File: src/rtl/debounce_edge_meter.sv
// Debounces a registered single-bit input, emits rise/fall strobes,
// counts accepted rising edges and measures the width of each accepted high pulse.
module debounce_edge_meter #(
    parameter int STABLE_CYCLES = 4,
    parameter int CNT_W         = 8
) (
    input  logic             clk,
    input  logic             rst,
    input  logic             sig_in,
    input  logic             clr,
    output logic             sig_clean,
    output logic             rise_pulse,
    output logic             fall_pulse,
    output logic [CNT_W-1:0] pulse_cnt,
    output logic [CNT_W-1:0] last_width,
    output logic             width_valid
);

    localparam logic [1:0] LOW   = 2'd0;
    localparam logic [1:0] CHK_H = 2'd1;
    localparam logic [1:0] HIGH  = 2'd2;
    localparam logic [1:0] CHK_L = 2'd3;

    localparam logic [7:0]       STAB_TARGET = 8'(STABLE_CYCLES);
    localparam logic [CNT_W-1:0] CNT_MAX     = '1;
    localparam logic [CNT_W-1:0] CNT_ONE     = CNT_W'(1);

    logic [1:0]       state;
    logic [1:0]       state_next;
    logic [7:0]       stab;
    logic [7:0]       stab_next;
    logic [7:0]       stab_inc;
    logic             accept_rise;
    logic             accept_fall;
    logic [CNT_W-1:0] wcnt;

    assign stab_inc = stab + 8'd1;

    // A candidate level must be seen STABLE_CYCLES times in a row before it is accepted.
    always_comb begin
        state_next  = state;
        stab_next   = stab;
        accept_rise = 1'b0;
        accept_fall = 1'b0;
        case (state)
            LOW: begin
                if (sig_in) begin
                    stab_next = 8'd1;
                    if (STABLE_CYCLES == 1) begin
                        accept_rise = 1'b1;
                        state_next  = HIGH;
                    end else begin
                        state_next = CHK_H;
                    end
                end
            end
            CHK_H: begin
                if (!sig_in) begin
                    stab_next  = 8'd0;
                    state_next = LOW;
                end else begin
                    stab_next = stab_inc;
                    if (stab_inc == STAB_TARGET) begin
                        accept_rise = 1'b1;
                        state_next  = HIGH;
                    end
                end
            end
            HIGH: begin
                if (!sig_in) begin
                    stab_next = 8'd1;
                    if (STABLE_CYCLES == 1) begin
                        accept_fall = 1'b1;
                        state_next  = LOW;
                    end else begin
                        state_next = CHK_L;
                    end
                end
            end
            CHK_L: begin
                if (sig_in) begin
                    stab_next  = 8'd0;
                    state_next = HIGH;
                end else begin
                    stab_next = stab_inc;
                    if (stab_inc == STAB_TARGET) begin
                        accept_fall = 1'b1;
                        state_next  = LOW;
                    end
                end
            end
            default: state_next = LOW;
        endcase
    end

    always_ff @(posedge clk) begin
        if (rst) begin
            state       <= LOW;
            stab        <= 8'd0;
            wcnt        <= '0;
            sig_clean   <= 1'b0;
            rise_pulse  <= 1'b0;
            fall_pulse  <= 1'b0;
            pulse_cnt   <= '0;
            last_width  <= '0;
            width_valid <= 1'b0;
        end else begin
            state       <= state_next;
            stab        <= stab_next;
            rise_pulse  <= accept_rise;
            fall_pulse  <= accept_fall;
            width_valid <= accept_fall && !clr;

            if (accept_rise) begin
                sig_clean <= 1'b1;
            end else if (accept_fall) begin
                sig_clean <= 1'b0;
            end

            if (accept_rise) begin
                wcnt <= CNT_ONE;
            end else if (sig_clean && !accept_fall && wcnt != CNT_MAX) begin
                wcnt <= wcnt + CNT_ONE;
            end

            // Clear wins over both the edge count and the width capture.
            if (clr) begin
                pulse_cnt  <= '0;
                last_width <= '0;
            end else begin
                if (accept_rise && pulse_cnt != CNT_MAX) begin
                    pulse_cnt <= pulse_cnt + CNT_ONE;
                end
                if (accept_fall) begin
                    last_width <= wcnt;
                end
            end
        end
    end

endmodule
File: config.mk
export PLATFORM = ihp-sg13g2
export DESIGN_NAME = debounce_edge_meter
export DESIGN_NICKNAME = d
export VERILOG_FILES = /design/src/rtl/debounce_edge_meter.sv
export SDC_FILE = /design/constraint.sdc
export NUM_CORES = 1
export LEC_CHECK = 0
export BUFFER_PORTS_ARGS = -buffer_cell sg13g2_buf_2
export CAP_MARGIN = 20
export CORE_UTILIZATION = 46
export CTS_BUF_LIST = sg13g2_buf_2 sg13g2_buf_4 sg13g2_buf_8
export DETAILED_ROUTE_END_ITERATION = 8
export PLACE_DENSITY = 0.67
export SLEW_MARGIN = 20
export SYNTH_ARGS = -nofsm -noshare
export SYNTH_HDL_FRONTEND = slang
export SYNTH_SLANG_ARGS = --single-unit
File: constraint.sdc
create_clock -name clk -period 1.7 [get_ports clk]
set_input_delay 0.34 -clock clk [delete_from_list [all_inputs] [get_ports clk]]
set_output_delay 0.34 -clock clk [all_outputs]
set_load 0.02 [all_outputs]
* After elaboration in Yosys (flattened, before gate mapping) *
Cells that the tools add are included.

word-level totals
  register bits = 38
  bits in latches = 0
  bits in writable memories = 0
  ROM bits = 0
  output and inout port bits = 20
  word-level logic and storage cells = 57
  memories = 0

operators by class
  add/subtract/negate cells = 3
  $mul = 0
  div/mod/pow operators = 0
  $lt $le $gt $ge = 0
  equal/unequal tests = 10
  shifts and indexed selects = 0
  mux-type cells = 21
  bitwise operators = 0
  reductions and logical operators = 13

operator list
  kind                 count
  $mux 8               4
  $pmux 8 s4           1
  $add 8x1->8 const B  3
  $ne 8x8->1 const B   2
  $mux 2               6
  $mux 1               9
  $eq 8x3->1 const B   1
  $pmux 2 s4           1
  $ne 3x3->1 const B   2
  $eq 2x2->1 const B   2
  $logic_and 1x1->1    4
  $ne 2x2->1 const B   2
  $reduce_and 4->1     1
  $reduce_bool 2->1    2
  $reduce_or 2->1      2
  $eq 2x1->1 const B   1
  $logic_not 1->1      2
  $logic_not 2->1      1
  $reduce_and 2->1     1

* Logic depth before layout (Yosys ltp) *
Gate-level depths: netlist (run 1).

  word-level depth = 10
  depth in mapped cells = 9
  mapped depth without buffers = 5

* Worst setup path before layout (run 1) *
No wires, ideal clock.

  path kind = reg2reg
  from = register stab[0]
  to = register pulse_cnt[1]
  library setup time = 0.118 ns
  arrival time = 1.208 ns
  data required time = 1.582 ns
  slack = 0.374 ns
  cell stages (with the launch flop) = 8
  buffers on the path = 2
  clock period less this slack = 1.326 ns
  cell sequence = dfrbpq_1 > and3_1 > buf_4 > nand4_1 > a221oi_1 > buf_4 > nand2_2 > mux2_1

between the ends
  longest elaborated chain between the ends = 6

RTL lines
  what                    line  RTL
  from (decl)             30    logic [7:0] stab;
  from (signal assigned)  109   stab <= stab_next;
  $add 8x1->8             37    assign stab_inc = stab + 8'd1;
  $eq 8x3->1              63    if (stab_inc == STAB_TARGET) begin
  $mux 1                  63
  $mux 1                  58    if (!sig_in) begin
  $mux 1                  45    case (state)
  $logic_and 1x1->1       131   if (accept_rise && pulse_cnt != CNT_MAX) begin
  to (signal assigned)    132   pulse_cnt <= pulse_cnt + CNT_ONE;
  to (decl)               14    output logic [CNT_W-1:0] pulse_cnt,

Every way passes these cells.
A chain may end at the register's enable or synchronous reset.

* Worst setup path after layout (run 1) *
  from = register stab[0]
  to = register last_width[4]

between the ends
  longest elaborated chain between the ends = 5

RTL lines
  what                  line  RTL
  $add 8x1->8           37
  $eq 8x3->1            86    if (stab_inc == STAB_TARGET) begin
  $mux 1                86
  $mux 1                81    if (sig_in) begin
  $mux 1                45
  to (signal assigned)  135   last_width <= wcnt;
  to (decl)             15    output logic [CNT_W-1:0] last_width,

Every way passes these cells.

==> impl_metrics.ini, run 1 <==
[routing]
drt-initial-drc-count = 43
antenna_left = 0
drc = 0
viasPerCell = 5.53
wl_mm = 5.70
wire_per_inst_um = 19.1
vias = 1653
firstDrtPassIters = 4

[sta]
max_freq_ghz = 0.688
finClkSkew_ns = 0.00650
finalCriticalPeriod_ns = 1.45
tightest_slew_ns = 0.258
finalCritPeriodShare_pct = 85.5
hold_violations = 0
setup_tns_ns = 0
finalSetupViolCount = 0
rsz0062_at_grt = no
setup_ws_ns = 0.246
hold_ws_ns = 0.294
maxSlewHeadroom_pct = 89.7
slew_viol_final = 0
drv_fanout = 0

[placed_design]
place_inst = 288
io_buffers = 23
pre_cts_ws_ns = 0.223
dp_hpwl_mm = 4.24
gp_congestion = 0.474

[power_and_ir_drop]
peakVddDrop_v = 0.00279
p_seq_share_pct = 73.4
clock_power_share_pct = 23.9
p_int_uw = 1420
powerDensity_nw_per_um2 = 388
switching_share_pct = 14.0
p_switching_uw = 231
power_frac_comb_pct = 2.7
p_leak_uw = 0.229

[clocking]
cts_buffers = 9
clock_sinks = 38
cts_setup_buffers = 0
cts.path.max_buffers = 2
cts_tree = done
ctsResizeCount = 0
hold_buffers = 0
insertion_delay_ns = 0.23
clkTransAtPathRegs_ns = 0.04
root_buffer = buf_4
cts-htree-levels = 3

[synth]
synth_cells = 227
ys_ff_latch = 38
synth_ff_type = dfrbpq_1
avgSynthCellArea_sq_um = 16.1
ys_types = 31
synth_area_sq_um = 3660
yosysWarnings = 1
ys_seq_area_share_pct = 50.9

[die]
die-area_sq_um = 15400
rows = 23
core_area_sq_um = 7720
die_w_um = 124
taps = 0
die_y_um = 124
io_pins = 24
initial_utilization_pct = 47.4

[status]
outcome = completed

[final_layout]
final_util_pct = 55.2
syn_to_final_growth_pct = 16.6
fillers = 451
antenna_cells = 0
drive_gt1_share_pct = 11.7
fin_cells = 299
nets = 303
layout.cells.most_common_list = 38 x dfrbpq_1, 38 x tiehi, 24 x nand2_1, 24 x buf_2, 22 x a21oi_1

[global_route]
antenna_found_initial = 0
grt_pass1_wl_mm = 9.68
grt_pass1_vias = 1720
gr-total-overflow = 0
grt_usage_pct = 5.52
grt_start_max_net_pins = 9

[setup_path]
rrSetupSlack_ns = 0.25
startpoint_type = flop
cp.required_ns = 1.80
worstSetupPathType = flop to flop
crit_arrival_ns = 1.55
crit_path_max_fanout = 8
setup.worst_path.end_class = flop

[hold_path]
hold_class = flop to flop

[run]
drv_cap = 0
## path summary, 6_finish.rpt
check	from	end	depth (start not counted)
max	stab[0]	last_width[4]	7
min	last_width[2]	last_width[2]	2
max reg2reg	stab[0]	last_width[4]	7
min reg2reg	last_width[2]	last_width[2]	2
## flip-flops by register name, summed over array words and instances (netlist names)
signal,flops
rise_pulse,1
state,2
sig_clean,1
stab,8
last_width,8
pulse_cnt,8
fall_pulse,1
wcnt,8
width_valid,1
## metrics by stage
stage	power [uW]	area, sq um
after floorplan	1260	3930
after CTS	1670	4260
final	1650	4260
after global routing	1710	4260
after global placement	1270	4120
after detailed placement	1270	4120
## cell type report
| cell class | instances | area, sq um | area share (%) |
|---|---|---|---|
| clock inverters | 2 | 10.9 | 0.255 |
| tie cells | 38 | 276 | 6.47 |
| inverters | 16 | 87.1 | 2.04 |
| clock buffers | 9 | 131 | 3.06 |
| multi-input cells | 159 | 1590 | 37.2 |
| flip-flops and latches | 38 | 1860 | 43.7 |
| repair buffers | 37 | 312 | 7.32 |
## power by group through the flow
stage               combinational [uW]  sequential (uW)  clock [uW]
floorplan                         33.1             1230           0
global placement                  42.4             1230           0
detailed placement                42.4             1230           0
CTS                               42.5             1210         420
global route                      51.2             1210         447
finish                            44.0             1210         395
## per-layer routing
metal,track usage [%],up-vias,wire [um],share of wire (%)
Metal1,-,914,-,-
Metal2,13.8,712,2940,51
Metal3,8.94,24,2600,46
Metal4,0,3,136,2.4
Metal5,0,-,25,0.44
## critical path, cell delays in order, from the launching register on
cell and delay, ns:
dfrbpq_1 0.24, and3_1 0.23, nand4_1 0.16, buf_1 0.15, a21oi_1 0.18, buf_1 0.20
nand2_1 0.09, a21oi_1 0.08
## Yosys cell counts, drive strengths merged, types with 3 or more instances
cell | number | share of area [%]
buf | 13 | 3.2
nand3b | 4 | 1.4
and2 | 10 | 2.5
nor2 | 15 | 3.0
or2 | 4 | 0.99
nand2 | 25 | 5.1
and4 | 5 | 2.0
xor2 | 3 | 1.2
mux2 | 6 | 3.0
a22oi | 3 | 0.89
nand3 | 9 | 2.2
o21ai | 6 | 1.5
a221oi | 3 | 1.2
dfrbpq | 38 | 51
inv | 16 | 2.4
a21o | 7 | 2.4
a21oi | 23 | 5.9
and3 | 3 | 1.0
nor3 | 15 | 3.7
nand4 | 4 | 1.2
nand2b | 6 | 1.5
## cells by family after synthesis
| logic type | share of synthesized area, % |
|---|---|
| and+or+nand+nor | 26.5 |
| AOI/OAI and AO/OA | 11.9 |
| DFF | 50.9 |
| buffers and inverters | 5.56 |
| muxes | 2.98 |
| xor gates and xnor gates | 1.98 |
| other | 0.198 |
(Power assumes the default switching activity.)
==> inputs of run 2 (changes only) <==
--- a/config.mk
+++ b/config.mk
@@ -7,6 +7,7 @@
 export LEC_CHECK = 0
 export BUFFER_PORTS_ARGS = -buffer_cell sg13g2_buf_2
 export CAP_MARGIN = 20
+export CORE_MARGIN = 30
 export CORE_UTILIZATION = 46
 export CTS_BUF_LIST = sg13g2_buf_2 sg13g2_buf_4 sg13g2_buf_8
 export DETAILED_ROUTE_END_ITERATION = 8
==> constraint.sdc (replaced) <==
create_clock -name clk -period 1.6 [get_ports clk]
set_input_delay 0.32 -clock clk [delete_from_list [all_inputs] [get_ports clk]]
set_output_delay 0.32 -clock clk [all_outputs]
set_load 0.02 [all_outputs]
==> impl_metrics.ini, run 2 (same netlist as run 1, synthesis figures left out) <==
[status]
outcome = completed

[sta]
finalCriticalPeriod_ns = 1.46
setup_tns_ns = 0
max_freq_ghz = 0.683
hold_violations = 0
finClkSkew_ns = 0.00373
slew_viol_final = 0
rsz0062_at_grt = no
finalCritPeriodShare_pct = 91.5
tightest_slew_ns = 0.250
hold_ws_ns = 0.271
drv_fanout = 0
finalSetupViolCount = 0
maxSlewHeadroom_pct = 90.0

[clocking]
insertion_delay_ns = 0.23
clkTransAtPathRegs_ns = 0.04
cts.path.max_buffers = 2
cts_tree = done
cts_buffers = 9
root_buffer = buf_4
clock_sinks = 38
hold_buffers = 0
cts-htree-levels = 3
ctsResizeCount = 0

[routing]
vias = 1614
drc = 0
drt-initial-drc-count = 112
antenna_left = 0
viasPerCell = 5.33
wl_mm = 5.87
firstDrtPassIters = 4
wire_per_inst_um = 19.4

[die]
die_w_um = 149
taps = 0
initial_utilization_pct = 47.4
core_area_sq_um = 7720
rows = 23
io_pins = 24
die-area_sq_um = 22300
die_y_um = 149

[placed_design]
dpl_cell_area_sq_um = 4140
gp_congestion = 0.477
io_buffers = 23
dp_hpwl_mm = 4.55

[hold_path]
hold_class = primary input to flop

[final_layout]
drive_gt1_share_pct = 11.6
nets = 307
fillers = 449
design_area_sq_um = 4290
syn_to_final_growth_pct = 17.4
layout.cells.most_common_list = 38 x dfrbpq_1, 38 x tiehi, 24 x nand2_1, 24 x buf_2, 22 x a21oi_1
antenna_cells = 0

[global_route]
antenna_found_initial = 0
grt_usage_pct = 3.80
grt_start_max_net_pins = 9
grt_pass1_wl_mm = 9.42
grt_pass1_vias = 1622
gr-total-overflow = 0

[setup_path]
cp.required_ns = 1.71
crit_path_max_fanout = 7
rrSetupSlack_ns = 0.14
worstSetupPathType = flop to flop
startpoint_type = flop
setup.worst_path.end_class = flop
crit_arrival_ns = 1.58

[power_and_ir_drop]
powerDensity_nw_per_um2 = 409
peakVddDrop_v = 0.00326
power_uw = 1760
p_leak_uw = 0.226

[run]
drv_cap = 0
[run 2: cell count changes in the layout (fill, tap and decap cells not counted), sizes merged]
cell and change:
buf +4
[run 2: path summary, 6_finish.rpt]
check | startpoint | endpoint | cells past startpoint
max | stab[0] | wcnt[2] | 6
min | rst | sig_clean | 2
max reg2reg | stab[0] | wcnt[2] | 6
min reg2reg | last_width[7] | last_width[7] | 2
[run 2: final cells by class]
class                   count  area [sq um]  area share, %
clock inverters             2          10.9          0.254
inverters                  16          87.1           2.03
tie cells                  38           276           6.42
flip-flops and latches     38          1860           43.4
multi-input cells         159          1590           36.9
repair buffers             41           341           7.95
clock buffers               9           131           3.04
[run 2: stage by stage]
| stage | cells | setup slack (ns) | util, % |
|---|---|---|---|
| floorplan | 264 | 0.274 | - |
| global placement | 290 | 0.168 | 53.6 |
| detailed placement | 290 | 0.147 | 53.6 |
| CTS | 301 | 0.135 | 55.4 |
| global route | 303 | 0.0437 | 55.6 |
| finish | 303 | 0.136 | 55.6 |
[run 2: what timing repair did]
item                                    4_1_cts  5_1_grt
endpoints found under the hold margin         0        0
setup buffers                                 0        2
endpoints found under the setup margin        0        1
[run 2: report_power, final]
| part | total (uW) | internal (uW) | switching (uW) |
|---|---|---|---|
| Sequential | 1290 | 1290 | 2.75 |
| Clock | 421 | 209 | 211 |
| Combinational | 46.4 | 14.0 | 32.5 |
[run 2: worst max-delay path, stage by stage, from the launching register on]
cell      delay (ns)
dfrbpq_1        0.24
and3_1          0.15
buf_1           0.15
a21o_1          0.21
a21oi_1         0.20
nor4_1          0.20
mux2_1          0.20
[run 2: routing by layer]
layer,track usage (%),vias up,routed length [um]
Metal1,-,920,-
Metal2,9.41,688,3200
Metal3,6.14,6,2640
Metal4,0,0,30
Metal5,0,-,0
==> inputs of run 3 (changes only) <==
==> constraint.sdc (replaced) <==
create_clock -name clk -period 1.6 [get_ports clk]
set_input_delay 0.48 -clock clk [delete_from_list [all_inputs] [get_ports clk]]
set_output_delay 0.48 -clock clk [all_outputs]
set_load 0.02 [all_outputs]
==> impl_metrics.ini, run 3 (same netlist as run 1, synthesis figures left out) <==
[status]
outcome = completed

[routing]
drt-initial-drc-count = 59
firstDrtPassIters = 4
metal3_length_mm = 2.79
drc = 0
antenna_left = 0
viasPerCell = 5.49
metal2Wirelength_mm = 3.09
metal4_length_um = 66
wl_mm = 5.95
wire_per_inst_um = 19.7
vias = 1657

[placed_design]
io_buffers = 23
dp_hpwl_mm = 4.58
pre_cts_ws_ns = 0.0679
gp_congestion = 0.479

[power_and_ir_drop]
p_switching_uw = 246
power_frac_comb_pct = 2.7
peakVddDrop_v = 0.00259
p_int_uw = 1510
power_uw = 1760
p_leak_uw = 0.224
powerDensity_nw_per_um2 = 410
clock_power_share_pct = 23.9
switching_share_pct = 14.0
p_seq_share_pct = 73.4

[sta]
finalCritPeriodShare_pct = 88.1
rsz0062_at_grt = no
hold_ws_ns = 0.292
slew_viol_final = 0
setup_ws_ns = 0.190
finalCriticalPeriod_ns = 1.41
hold_violations = 0
maxSlewHeadroom_pct = 90.9
finClkSkew_ns = 0.00425
drv_fanout = 0
finalSetupViolCount = 0
tightest_slew_ns = 0.228
max_freq_ghz = 0.709
setup_tns_ns = 0

[clocking]
cts-htree-levels = 3
root_buffer = buf_4
cts_setup_buffers = 0
cts_tree = done
clock_sinks = 38
cts_buffers = 9
hold_buffers = 0
insertion_delay_ns = 0.23
ctsResizeCount = 0
clkTransAtPathRegs_ns = 0.04
cts.path.max_buffers = 2

[setup_path]
slowest_stage = a21o_1
cp.required_ns = 1.70
rrSetupSlack_ns = 0.19
path_depth = 6
crit_path_max_fanout = 8
reg2reg_from = stab[3]
reg2reg_depth = 6
max_stage_delay_ns = 0.24
setup.worst_path.end_class = flop
path_cells = and3_1 -> a21o_1 -> a21o_1 -> buf_1 -> nand4_1 -> a21oi_1
worstSetupPathType = flop to flop
cp_top_family = compound AO/OA/AOI/OAI gates
r2r-end = wcnt[7]
critPathBufInv = 1
crit_top_cell = a21o_1
startpoint_type = flop
crit_arrival_ns = 1.51

[final_layout]
syn_to_final_growth_pct = 17.2
final-seq-area_sq_um = 1860
antenna_cells = 0
multi_input_area_sq_um = 1590
final_util_pct = 55.5
fillers = 460
drive_gt1_share_pct = 11.9
layout.cells.most_common_list = 38 x dfrbpq_1, 38 x tiehi, 25 x buf_2
nets = 306

[die]
taps = 0
core_area_sq_um = 7720
rows = 23
initial_utilization_pct = 47.4
die_y_um = 149
die_w_um = 149
die-area_sq_um = 22300
io_pins = 24

[global_route]
gr-total-overflow = 0
grt_start_max_net_pins = 9
grt_pass1_wl_mm = 9.61
grt_usage_pct = 3.88
grt_pass1_vias = 1681
antenna_found_initial = 0

[hold_path]
hold_depth = 2
min_from = last_width[5]
min_to = last_width[5]
hold_class = flop to flop

[run]
drv_cap = 0
## run 3: worst register-to-register path: cells and delay by family, from the launching register on
family	cells	stage delay [ns]
flip-flops	1	0.23
AO/OA/AOI/OAI	3	0.53
AND/OR/NAND/NOR	2	0.33
buffers and inverters	1	0.21
## run 3: stage by stage
stage          area, sq um  instances
3_5_place_dp          4150        291
3_3_place_gp          4150        291
4_1_cts               4290        302
6_report              4290        302
5_1_grt               4290        302
2_1_floorplan         3930        264
## run 3: cell type report
type	count	area share, %
Sequential cell	38	43.4
Clock inverter	2	0.254
Tie cell	38	6.43
Multi-Input combinational cell	159	37.0
Clock buffer	9	3.05
Timing Repair Buffer	40	7.83
Inverter	16	2.03
## run 3: per-layer routing
| metal | track usage (%) | share of wire (%) |
|---|---|---|
| Metal2 | 9.37 | 52 |
| Metal3 | 6.46 | 47 |
| Metal4 | 0 | 1.1 |
| Metal5 | 0 | 0 |
## run 3: how the worst max path moves through the flow
stage          startpoint           end  slack [ns]
6_report          stab[3]       wcnt[7]        0.19
5_1_grt           stab[0]       wcnt[7]        0.08
4_1_cts           stab[5]       wcnt[7]        0.21
3_5_place_dp       sig_in       wcnt[4]        0.07
3_3_place_gp       sig_in       wcnt[7]        0.09
2_1_floorplan     stab[0]  pulse_cnt[1]        0.27
## run 3: power groups by stage
| stage | Clock [uW] | Sequential (uW) | Combinational (uW) |
|---|---|---|---|
| floorplan | 0 | 1300 | 35.2 |
| global placement | 0 | 1300 | 46.0 |
| detailed placement | 0 | 1300 | 46.2 |
| CTS | 443 | 1290 | 46.3 |
| global route | 475 | 1290 | 55.1 |
| finish | 420 | 1290 | 47.4 |
